**config.mk**
```make
export PLATFORM = asap7
export DESIGN_NAME = hash_pe_request_dispatcher_flat
export DESIGN_NICKNAME = d
export VERILOG_FILES = /design/src/rtl/hash_dispatch_pkg.sv /design/src/rtl/hash_pe_request_dispatcher_if.sv /design/src/rtl/hash_lane_splitter.sv /design/src/rtl/hash_pe_request_dispatcher.sv /design/src/flat_wrapper.sv
export SDC_FILE = /design/constraint.sdc
export NUM_CORES = 1
export LEC_CHECK = 0
export ABC_AREA = 1
export BUFFER_PORTS_ARGS = -buffer_cell BUFx2_ASAP7_75t_R
export CELL_PAD_IN_SITES_DETAIL_PLACEMENT = 0
export CELL_PAD_IN_SITES_GLOBAL_PLACEMENT = 1
export CORE_MARGIN = 1.2
export CORE_UTILIZATION = 41
export CORNER = BC
export DETAILED_ROUTE_END_ITERATION = 8
export HOLD_SLACK_MARGIN = 6.0
export PLACE_DENSITY = 0.9
export REMOVE_ABC_BUFFERS = 1
export SLEW_MARGIN = 20
export SYNTH_ARGS = -nofsm -noshare
export SYNTH_HDL_FRONTEND = slang
export SYNTH_SLANG_ARGS = --single-unit
```
**constraint.sdc**
```tcl
# times in ps, capacitances in fF
create_clock -name clk -period 345 [get_ports clk]
set_input_delay 69 -clock clk [delete_from_list [all_inputs] [get_ports clk]]
set_output_delay 69 -clock clk [all_outputs]
set_load 2 [all_outputs]
```
**src/rtl/hash_dispatch_pkg.sv**
```systemverilog
// -----------------------------------------------------------------------------
// hash_dispatch_pkg
// Shared constants and types for the hash PE request dispatcher slice.
// The constants are the default configuration. Modules take them as parameter
// defaults, so a smaller build can override them per instance.
// Optional feature macro used by this slice: HASH_DISPATCH_BCAST_EN.
// -----------------------------------------------------------------------------
package hash_dispatch_pkg;

    localparam int ISSUE_W     = 16;  // hash requests per issue window
    localparam int HASH_BITS   = 15;  // full hash width
    localparam int NUM_PE_LOG2 = 4;   // log2 of hash PE count
    localparam int ADDR_W      = 32;  // byte address width
    localparam int NUM_PE      = 1 << NUM_PE_LOG2;
    localparam int STRIP_BITS  = HASH_BITS - NUM_PE_LOG2;

    typedef logic [ISSUE_W-1:0]    lane_mask_t;   // one lane's slot mask
    typedef logic [STRIP_BITS-1:0] strip_word_t;  // hash with PE index removed

    // EMPTY: no window buffered. HOLD: a window is waiting on lane handshakes.
    typedef enum logic {
        ST_EMPTY = 1'b0,
        ST_HOLD  = 1'b1
    } disp_state_t;

endpackage

```
**src/rtl/hash_pe_request_dispatcher_if.sv**
```systemverilog
// -----------------------------------------------------------------------------
// hash_pe_request_dispatcher_if
// Bundles the upstream issue-window handshake and the per-lane downstream
// handshakes of the dispatcher.
//   slave  : dispatcher side (consumes in_*, out_ready; drives in_ready, out_*)
//   master : environment side (the opposite directions)
// -----------------------------------------------------------------------------
interface hash_pe_request_dispatcher_if #(
    parameter int ISSUE_W     = hash_dispatch_pkg::ISSUE_W,
    parameter int HASH_BITS   = hash_dispatch_pkg::HASH_BITS,
    parameter int NUM_PE_LOG2 = hash_dispatch_pkg::NUM_PE_LOG2,
    parameter int ADDR_W      = hash_dispatch_pkg::ADDR_W
);
    localparam int NUM_PE     = 1 << NUM_PE_LOG2;
    localparam int STRIP_BITS = HASH_BITS - NUM_PE_LOG2;

    logic                          in_valid;
    logic                          in_ready;
    logic [ADDR_W-1:0]             in_head_addr;
    logic [ISSUE_W-1:0]            in_mask_vec;
    logic [ISSUE_W*HASH_BITS-1:0]  in_hash_vec;
    logic                          in_delim;

    logic [NUM_PE-1:0]             out_valid;
    logic [NUM_PE-1:0]             out_ready;
    logic [ADDR_W-1:0]             out_head_addr;
    logic [NUM_PE*ISSUE_W-1:0]     out_mask_vec;
    logic [ISSUE_W*STRIP_BITS-1:0] out_hash_vec;
    logic                          out_delim;

    modport slave (
        input  in_valid, in_head_addr, in_mask_vec, in_hash_vec, in_delim, out_ready,
        output in_ready, out_valid, out_head_addr, out_mask_vec, out_hash_vec, out_delim
    );

    modport master (
        output in_valid, in_head_addr, in_mask_vec, in_hash_vec, in_delim, out_ready,
        input  in_ready, out_valid, out_head_addr, out_mask_vec, out_hash_vec, out_delim
    );

endinterface

```
**src/rtl/hash_lane_splitter.sv**
```systemverilog
// -----------------------------------------------------------------------------
// hash_lane_splitter
// Purely combinational split of an issue window. Each slot's low NUM_PE_LOG2
// hash bits select its PE lane. The remaining high bits form the stripped hash.
// Ports:
//   mask_vec      in  per-slot request valid
//   hash_vec      in  slot i at [i*HASH_BITS +: HASH_BITS]
//   lane_mask_vec out lane p mask at [p*ISSUE_W +: ISSUE_W]
//   strip_vec     out slot i at [i*STRIP_BITS +: STRIP_BITS]
// -----------------------------------------------------------------------------
module hash_lane_splitter #(
    parameter int ISSUE_W     = hash_dispatch_pkg::ISSUE_W,
    parameter int HASH_BITS   = hash_dispatch_pkg::HASH_BITS,
    parameter int NUM_PE_LOG2 = hash_dispatch_pkg::NUM_PE_LOG2
) (
    input  logic [ISSUE_W-1:0]                                   mask_vec,
    input  logic [ISSUE_W*HASH_BITS-1:0]                         hash_vec,
    output logic [(1<<NUM_PE_LOG2)*ISSUE_W-1:0]                  lane_mask_vec,
    output logic [ISSUE_W*(HASH_BITS-NUM_PE_LOG2)-1:0]           strip_vec
);
    localparam int NUM_PE     = 1 << NUM_PE_LOG2;
    localparam int STRIP_BITS = HASH_BITS - NUM_PE_LOG2;

    // NOTE: every always_comb output gets a default first so no path leaves it
    // unassigned; an unassigned path would infer a latch.
    always_comb begin
        lane_mask_vec = '0;
        strip_vec     = '0;
        for (int i = 0; i < ISSUE_W; i++) begin
            strip_vec[i*STRIP_BITS +: STRIP_BITS] = hash_vec[i*HASH_BITS + NUM_PE_LOG2 +: STRIP_BITS];
            for (int p = 0; p < NUM_PE; p++) begin
                lane_mask_vec[p*ISSUE_W + i] = mask_vec[i] &
                    (hash_vec[i*HASH_BITS +: NUM_PE_LOG2] == NUM_PE_LOG2'(p));
            end
        end
    end

endmodule

```
**src/rtl/hash_pe_request_dispatcher.sv**
```systemverilog
// -----------------------------------------------------------------------------
// hash_pe_request_dispatcher
// Takes one issue window per cycle. It splits the window into per-PE lane masks
// and stripped hashes, then forks the window to NUM_PE serializer lanes. The
// window stays in a single buffer stage until every lane that needs it has
// handshaked. Each lane handshakes independently. A stalled lane only holds
// back the next window.
// Ports:
//   clk, rst_n  clock, asynchronous active-low reset
//   bus         hash_pe_request_dispatcher_if.slave (issue window in, lanes out)
// Optional feature: HASH_DISPATCH_BCAST_EN. When defined, a delim window is
// offered to every lane, including lanes with no requests, so that each
// serializer sees the block boundary.
// -----------------------------------------------------------------------------
module hash_pe_request_dispatcher #(
    parameter int ISSUE_W     = hash_dispatch_pkg::ISSUE_W,
    parameter int HASH_BITS   = hash_dispatch_pkg::HASH_BITS,
    parameter int NUM_PE_LOG2 = hash_dispatch_pkg::NUM_PE_LOG2,
    parameter int ADDR_W      = hash_dispatch_pkg::ADDR_W
) (
    input  logic                           clk,
    input  logic                           rst_n,
    hash_pe_request_dispatcher_if.slave    bus
);
    import hash_dispatch_pkg::*;

    localparam int LANES = 1 << NUM_PE_LOG2;
    localparam int SBITS = HASH_BITS - NUM_PE_LOG2;

    disp_state_t                state_q, state_d;
    logic [LANES-1:0]           sent_q, sent_d;
    logic [LANES-1:0]           need, out_valid, lane_hs;
    logic                       buf_valid, all_done, in_ready, accept, in_any, load;

    logic [LANES*ISSUE_W-1:0]   split_mask;
    logic [ISSUE_W*SBITS-1:0]   split_strip;
    logic [ADDR_W-1:0]          head_q;
    logic [LANES*ISSUE_W-1:0]   mask_q;
    logic [ISSUE_W*SBITS-1:0]   strip_q;
    logic                       delim_q;

    hash_lane_splitter #(
        .ISSUE_W     (ISSUE_W),
        .HASH_BITS   (HASH_BITS),
        .NUM_PE_LOG2 (NUM_PE_LOG2)
    ) u_splitter (
        .mask_vec      (bus.in_mask_vec),
        .hash_vec      (bus.in_hash_vec),
        .lane_mask_vec (split_mask),
        .strip_vec     (split_strip)
    );

    // A lane needs the buffered window if it carries at least one request.
    always_comb begin
        need = '0;
        for (int p = 0; p < LANES; p++) begin
`ifdef HASH_DISPATCH_BCAST_EN
            need[p] = (|mask_q[p*ISSUE_W +: ISSUE_W]) | delim_q;
`else
            need[p] = |mask_q[p*ISSUE_W +: ISSUE_W];
`endif
        end
    end

`ifdef HASH_DISPATCH_BCAST_EN
    assign in_any = (|bus.in_mask_vec) | bus.in_delim;
`else
    assign in_any = |bus.in_mask_vec;
`endif

    assign buf_valid = (state_q == ST_HOLD);
    assign out_valid = buf_valid ? (need & ~sent_q) : '0;
    assign lane_hs   = out_valid & bus.out_ready;
    // A lane is finished when it has handshaked earlier, does not need this
    // window, or is handshaking now. Counting the current handshake gives the
    // intentional combinational path from out_ready to in_ready.
    assign all_done  = &(sent_q | ~need | lane_hs);
    assign in_ready  = rst_n & (~buf_valid | all_done);
    assign accept    = bus.in_valid & in_ready;
    // A window with nothing to offer is consumed without occupying the buffer.
    assign load      = accept & in_any;

    always_comb begin
        state_d = state_q;
        sent_d  = sent_q;
        unique case (state_q)
            ST_EMPTY: begin
                if (load) begin
                    state_d = ST_HOLD;
                    sent_d  = '0;
                end
            end
            ST_HOLD: begin
                if (all_done) begin
                    sent_d  = '0;
                    state_d = load ? ST_HOLD : ST_EMPTY;
                end else begin
                    sent_d  = sent_q | lane_hs;
                end
            end
            default: begin
                state_d = ST_EMPTY;
                sent_d  = '0;
            end
        endcase
    end

    // NOTE: sequential state uses non-blocking assignments, so every flop
    // samples the values from before the clock edge.
    always_ff @(posedge clk or negedge rst_n) begin
        if (!rst_n) begin
            state_q <= ST_EMPTY;
            sent_q  <= '0;
        end else begin
            state_q <= state_d;
            sent_q  <= sent_d;
        end
    end

    // NOTE: the payload registers have no reset. They are only read while
    // buf_valid is set, and reset clears buf_valid.
    always_ff @(posedge clk) begin
        if (load) begin
            head_q  <= bus.in_head_addr;
            mask_q  <= split_mask;
            strip_q <= split_strip;
            delim_q <= bus.in_delim;
        end
    end

    assign bus.in_ready      = in_ready;
    assign bus.out_valid     = out_valid;
    assign bus.out_head_addr = head_q;
    assign bus.out_mask_vec  = mask_q;
    assign bus.out_hash_vec  = strip_q;
    assign bus.out_delim     = delim_q;

endmodule

```
**src/flat_wrapper.sv**
```systemverilog
// flat-port wrapper written by rule: the top's interface ports become plain ports
module hash_pe_request_dispatcher_flat import hash_dispatch_pkg::*;
#(
    parameter int ISSUE_W     = hash_dispatch_pkg::ISSUE_W,
    parameter int HASH_BITS   = hash_dispatch_pkg::HASH_BITS,
    parameter int NUM_PE_LOG2 = hash_dispatch_pkg::NUM_PE_LOG2,
    parameter int ADDR_W      = hash_dispatch_pkg::ADDR_W
)
  (clk, rst_n, bus_in_valid, bus_in_head_addr, bus_in_mask_vec, bus_in_hash_vec, bus_in_delim, bus_out_ready, bus_in_ready, bus_out_valid, bus_out_head_addr, bus_out_mask_vec, bus_out_hash_vec, bus_out_delim);
  hash_pe_request_dispatcher_if #(.ISSUE_W(ISSUE_W), .HASH_BITS(HASH_BITS), .NUM_PE_LOG2(NUM_PE_LOG2), .ADDR_W(ADDR_W)) bus_i ();
  input  logic clk;
  input  logic rst_n;
  input wire logic [$bits(bus_i.in_valid)-1:0] bus_in_valid;
  input wire logic [$bits(bus_i.in_head_addr)-1:0] bus_in_head_addr;
  input wire logic [$bits(bus_i.in_mask_vec)-1:0] bus_in_mask_vec;
  input wire logic [$bits(bus_i.in_hash_vec)-1:0] bus_in_hash_vec;
  input wire logic [$bits(bus_i.in_delim)-1:0] bus_in_delim;
  input wire logic [$bits(bus_i.out_ready)-1:0] bus_out_ready;
  output wire logic [$bits(bus_i.in_ready)-1:0] bus_in_ready;
  output wire logic [$bits(bus_i.out_valid)-1:0] bus_out_valid;
  output wire logic [$bits(bus_i.out_head_addr)-1:0] bus_out_head_addr;
  output wire logic [$bits(bus_i.out_mask_vec)-1:0] bus_out_mask_vec;
  output wire logic [$bits(bus_i.out_hash_vec)-1:0] bus_out_hash_vec;
  output wire logic [$bits(bus_i.out_delim)-1:0] bus_out_delim;
  assign bus_i.in_valid = bus_in_valid;
  assign bus_i.in_head_addr = bus_in_head_addr;
  assign bus_i.in_mask_vec = bus_in_mask_vec;
  assign bus_i.in_hash_vec = bus_in_hash_vec;
  assign bus_i.in_delim = bus_in_delim;
  assign bus_i.out_ready = bus_out_ready;
  assign bus_in_ready = bus_i.in_ready;
  assign bus_out_valid = bus_i.out_valid;
  assign bus_out_head_addr = bus_i.out_head_addr;
  assign bus_out_mask_vec = bus_i.out_mask_vec;
  assign bus_out_hash_vec = bus_i.out_hash_vec;
  assign bus_out_delim = bus_i.out_delim;
  hash_pe_request_dispatcher #(.ISSUE_W(ISSUE_W), .HASH_BITS(HASH_BITS), .NUM_PE_LOG2(NUM_PE_LOG2), .ADDR_W(ADDR_W)) u_core (.clk(clk), .rst_n(rst_n), .bus(bus_i));
endmodule
```
==> impl_metrics.yaml, run 1 <==
global_route:
  grtUsagem4_pct: 5.94
  grt_usage_pct: 11.9
  grt_start_max_net_pins: 65
  gr-total-overflow: 0
  use_m2_pct: 26.1
  grt_use_m3_pct: 22.6
  grt_pass1_wl_mm: 16.0
  top_usage_layer: "M2"
  grt_pass1_vias: 27600
critical_path:
  rrSetupSlack_ps: -5
  slowest_delay_ps: 40
  r2r_start: "u_core.bus.out_mask_vec[236]"
  path_class: "flip-flop to output port"
  crit_cells: 13
  rr_worst_depth: 19
  crit_family: "simple AND/OR/NAND/NOR gates"
  crit_path_top_delay_cell: "DFFHQNx1"
  path_max_fanout: 2
  required_ps: 276
  end_kind: "output port"
  cpMostUsedCell: "NAND2x1"
  crit_chain: "NAND2x1 -> NOR2x1 -> NAND2x1 -> OAI21x1 -> INVx1 -> OAI21x1 -> NAND2x1 -> NOR2x1 -> NAND2x1 -> OAI21x1 -> NAND2x2 -> INVx1 -> BUFx3"
  crit_start: "u_core.bus.out_mask_vec[164]"
  path_buf_inv: 3
  cp.arrival_ps: 288
  cp-start-kind: "flip-flop"
clock_network:
  clk_path_buf_depth: 3
  cts_tree: "done"
  cts_max_level: 1
  numCtsBuffers: 27
  insertion_delay_ps: 78
  cts.clk_slew.worst_paths_ps: 17
  root_buffer: "BUFx8"
  clock_sinks: 482
layout:
  final_util_pct: 52.6
  drive_gt1_share_pct: 27.9
  fin_cells: 4559
  fin_nets: 4570
  syn2layout_area_growth_pct: 26.6
  mostFrequentLayoutCell: "NAND2x1"
  antenna_cells: 0
  final_cell_mix: "NAND2x1 (1099), BUFx2 (999), INVx1 (554)"
  nFillCells: 4704
die:
  die_w_um: 32.7
  coreArea_um2: 905
  num_rows: 111
  io_pins: 790
  start_util_pct: 41.5
  fp.dieH_um: 32.7
  dieArea_um2: 1070
yosys:
  synth-seq-cells: 482
  yosysWarnings: 1
  synthTopCellsByArea: "DFFHQNx1 (36%), NAND2x1 (26%), OAI21x1 (16%)"
  yosys.area.top_type_share_pct: 36.1
  synth_compound_area_share_pct: 16.4
  syn_area_per_cell_um2: 0.114
  synth_cells: 3288
  synth_adder_area_share_pct: 0
  seq_area_frac_synth_pct: 37.8
  synth.largest_area_cell: "DFFHQNx1"
  synth_comb_area_leader: "simple AND/OR/NAND/NOR gates"
  ys_types: 18
  syn_area_um2: 376
  synthSimpleGateAreaFrac_pct: 35.6
  synth_xor_area_share_pct: 0
power:
  p_per_area_nw_per_um2: 31100
  irDropWorstVdd_uv: 8630
  p_leak_nw: 308
timing:
  rsz0062_at_grt: "yes"
  slew_viol_final: 0
  layout_setup_ws_ps: -12.4
  tightestPinTransition_ps: 135
  max_freq_mhz: 2800
  setup_tns_ps: -39.4
  setup_violations: 13
  finalWorstPathRequiredPeriod_ps: 357
  maxSlewHeadroom_pct: 58.0
  period_share_pct: 104
  hold_violations: 0
  skew_ps: 9.81
routing:
  wl_per_cell_um: 2.48
  wl_mm: 11.3
  postRouteAntennaNets: 0
  vias_per_cell: 6.69
  dr.first_iter.drc_count: 470
  drtPass1Iterations: 5
  drc: 0
  vias: 30500
status:
  status: "complete, but fails checks"
  violations: "negative setup slack"
placed_design:
  placed_cells: 4259
  hpwl_mm: 8.68
  portBuffers: 789
  gp_congestion: 0.582
worst_hold_path:
  hold_class: "input pin to asynchronous set/reset pin"
flow_run:
  maxCapViolations: 0
worst paths after layout:
check | to
max | bus_in_ready
min | u_core.sent_q[7]
max reg2reg | u_core.bus.out_hash_vec[30]
min reg2reg | u_core.sent_q[8]
max in group asynchronous | u_core.sent_q[2]
min in group clk | u_core.bus.out_hash_vec[77]
Yosys cell counts:
cell / number
OA21x2: 1
AND2x2: 15
AND3x1: 320
NAND2x1: 1106
DFFHQNx1: 465
NOR2x2: 1
OR4x1: 2
NAND2x2: 1
TIEHIx1: 1
OAI21x1: 505
BUFx3: 22
INVx1: 555
DFFASRHQNx1: 17
BUFx2: 169
OR5x1: 2
NOR2x1: 79
AO21x1: 22
AOI21x1: 5
state kept, by name, summed over array words and instances, names as in the netlist:
name / flops
u_core.bus.out_delim: 1
u_core.bus.out_mask_vec: 256
u_core.bus.out_head_addr: 32
u_core.sent_q: 16
u_core.bus.out_hash_vec: 176
u_core.buf_valid: 1
per-stage QoR:
stage / hold slack [ps] / power (mW) / cell area (um^2) / worst slack, ps
4_1_cts: 6.57 / 14.4 / 465 / -21.9
3_3_place_gp: 37.9 / 12.6 / 438 / 25.4
5_1_grt: 8.24 / 15.4 / 476 / -27.7
3_5_place_dp: 38.4 / 12.6 / 438 / 24.9
2_1_floorplan: 37.0 / 6.41 / 362 / -5649
6_report: 12.5 / 14.8 / 476 / -12.4
worst register-to-register path, stage by stage, from the launching register on:
cell	delay (ps)
DFFHQNx1	40
NAND2x1	17
NOR2x1	16
NAND2x1	16
OAI21x1	10
INVx1	11
OAI21x1	10
NAND2x1	12
NOR2x1	10
NAND2x1	13
OAI21x1	14
NAND2x2	18
BUFx3	16
BUFx6f	13
NOR2x2	10
BUFx3	15
BUFx6f	15
BUFx12f	23
NAND2x1	56
NAND2x1	8
power by group:
group | switching [mW] | internal (mW) | total [mW]
Sequential | 0.456 | 3.77 | 4.23
Clock | 0.794 | 0.879 | 1.67
Combinational | 5.48 | 3.43 | 8.91
Total | 6.73 | 8.08 | 14.8
area by class of cell:
class	instances	area (um^2)	share of cell area, %
multi-input cells	2059	196	41.1
inverters	555	24.3	5.11
well taps	278	8.11	1.70
tie cells	17	0.744	0.156
clock buffers	41	10.7	2.24
flip-flops and latches	482	142	29.9
clock inverters	7	0.642	0.135
repair buffers	1120	93.5	19.7
what timing repair did:
action	in CTS	in global routing
gates cloned	0	24
setup endpoints to repair	1	403
resized for setup	6	112
setup buffers	5	16
pin swaps	21	33
hold buffers	209	0
hold endpoints to repair	209	0
logic make-up after synthesis:
group	count (synthesis)
compound gates	533
buf+inv	746
flops	482
other cells	1
simple gates	1526
per-layer routing:
metal | share of wire, % | wire, um
M3 | 45 | 5080
M6 | 0.018 | 2
M5 | 5.7 | 643
M4 | 13 | 1500
M2 | 36 | 4070
M7 | 0 | 0
Power figures use the tool's default switching activity.
==> inputs of run 2 (changes only) <==
Settings changed: PLACE_DENSITY 0.9 to default, PLACE_DENSITY_LB_ADDON from default to 0.1.
==> impl_metrics.yaml, run 2 (same netlist as run 1, synthesis figures left out) <==
timing:
  skew_ps: 10.6
  finalWorstPathRequiredPeriod_ps: 365
  rsz0062_at_grt: "yes"
  max_freq_mhz: 2740
  setup_tns_ps: -22.4
  period_share_pct: 106
  slew_viol_final: 0
  layout_setup_ws_ps: -20.1
  setup_violations: 3
  maxSlewHeadroom_pct: 48.7
  tightestPinTransition_ps: 164
  hold_violations: 0
placed_design:
  hpwl_mm: 9.45
  gp_congestion: 0.603
  dp_slack_ps: 31.5
  portBuffers: 789
  placed_cells: 4270
status:
  status: "complete, but fails checks"
  violations: "negative setup slack"
critical_path:
  crit_start: "u_core.bus.out_mask_vec[100]"
  end_kind: "output port"
  cp-start-kind: "flip-flop"
  slowest_delay_ps: 40
  cpMostUsedCell: "NAND2x1"
  rr_worst_depth: 15
  crit_path_top_delay_cell: "DFFHQNx1"
  rrSetupSlack_ps: -2
  path_max_fanout: 2
  path_class: "flip-flop to output port"
  r2r_start: "u_core.bus.out_mask_vec[100]"
  required_ps: 276
  r2r_end: "u_core.bus.out_mask_vec[2]"
  cp.arrival_ps: 296
  crit_chain: "NAND2x1 -> NOR2x1 -> NAND2x1 -> OAI21x1 -> AO21x1 -> NAND2x1 -> NOR2x1 -> NAND2x1 -> OAI21x1 -> NAND2x2 -> BUFx12f -> INVx3 -> BUFx6f"
layout:
  final_cell_mix: "NAND2x1 (1106), BUFx2 (1078), INVx1 (553)"
  drive_gt1_share_pct: 28.7
  fin_cells: 4614
  multi_input_area_um2: 195
  final_util_pct: 52.2
  mostFrequentLayoutCell: "NAND2x1"
  fin_nets: 4622
  ff_latch_area_um2: 142
  largest_reg_flops: 256
  syn2layout_area_growth_pct: 25.8
  antenna_cells: 0
  nFillCells: 5358
worst_hold_path:
  hold_depth: 4
  hold_class: "input pin to flip-flop"
  worstHoldStart: "bus_in_hash_vec[9]"
  worstHoldEndpoint: "u_core.bus.out_hash_vec[5]"
clock_network:
  numCtsBuffers: 28
  clock_sinks: 482
  clk_path_buf_depth: 3
  cts.clk_slew.worst_paths_ps: 15
  insertion_delay_ps: 80
  cts_max_level: 1
  root_buffer: "BUFx8"
  cts_tree: "done"
routing:
  drtPass1Iterations: 4
  dr.first_iter.drc_count: 408
  drc: 0
  wl_per_cell_um: 2.52
  vias_per_cell: 6.56
  vias: 30300
  postRouteAntennaNets: 0
  wl_mm: 11.6
power:
  p_clk_share_pct: 12.2
  sw_frac_of_total_pct: 45.9
  switching_power_mw: 6.61
  p_int_mw: 7.79
  p_per_area_nw_per_um2: 30500
  power_frac_seq_pct: 29.3
  p_leak_nw: 297
  combPwrFrac_pct: 58.5
  irDropWorstVdd_uv: 12100
die:
  num_rows: 111
  fp.dieH_um: 32.7
  dieArea_um2: 1070
  coreArea_um2: 905
  die_w_um: 32.7
  start_util_pct: 41.5
  io_pins: 790
global_route:
  grt_pass1_vias: 27800
  grt_pass1_wl_mm: 16.7
  grt_start_max_net_pins: 68
  grt_usage_pct: 12.6
  gr-total-overflow: 0
flow_run:
  maxCapViolations: 0
==> run 2: what timing repair did <==
action / CTS / global route
endpoints found under the hold margin: 208 / 3
pin swaps: 29 / 12
gates resized for setup: 5 / 5
setup buffers: 6 / 2
hold buffers: 281 / 3
endpoints found under the setup margin: 1 / 120
==> run 2: final cells by class <==
class                           count  share of cell area, %
Multi-Input combinational cell   2059                   41.3
Sequential cell                   482                   30.1
Timing Repair Buffer             1171                   19.0
Inverter                          555                   5.15
Clock buffer                       46                   2.42
Tap cell                          278                   1.72
Clock inverter                      6                  0.222
Tie cell                           17                  0.157
==> run 2: power groups by stage <==
stage | combinational, mW | clock (mW) | sequential [mW]
2_1_floorplan | 2.93 | 0 | 3.48
3_3_place_gp | 8.32 | 0 | 4.30
6_report | 8.43 | 1.75 | 4.22
4_1_cts | 8.49 | 1.78 | 4.23
3_5_place_dp | 8.32 | 0 | 4.30
5_1_grt | 8.86 | 1.83 | 4.26
==> run 2: through the flow <==
stage | power [mW] | hold slack (ps) | area, um^2
2_1_floorplan | 6.41 | 37.0 | 362
3_3_place_gp | 12.6 | 38.1 | 438
3_5_place_dp | 12.6 | 38.1 | 438
4_1_cts | 14.5 | 6.01 | 472
5_1_grt | 15.0 | 6.21 | 473
6_report | 14.4 | 12.5 | 473
==> run 2: worst max path at each step <==
stage                                   endpoint
floorplan                   u_core.bus.out_delim
global placement    u_core.bus.out_mask_vec[242]
detailed placement   u_core.bus.out_mask_vec[45]
CTS                                 bus_in_ready
global route                        bus_in_ready
finish                              bus_in_ready
==> run 2: layer usage <==
| metal | vias to the layer above | track usage (%) | routed length, um |
|---|---|---|---|
| M4 | 429 | 6.81 | 1480 |
| M2 | 16100 | 28.5 | 4490 |
| M6 | 0 | 0 | 0 |
| M7 | - | 0 | 0 |
| M5 | 4 | 3.82 | 616 |
| M1 | 12000 | - | - |
| M3 | 1729 | 23.1 | 5030 |
==> run 2: critical path, delay by kind of cell, from the launching register on <==
family | cells | cell delay [ps]
AOI/OAI and AO/OA | 3 | 43
buffers and inverters | 3 | 31
DFF | 1 | 40
and+or+nand+nor | 7 | 97
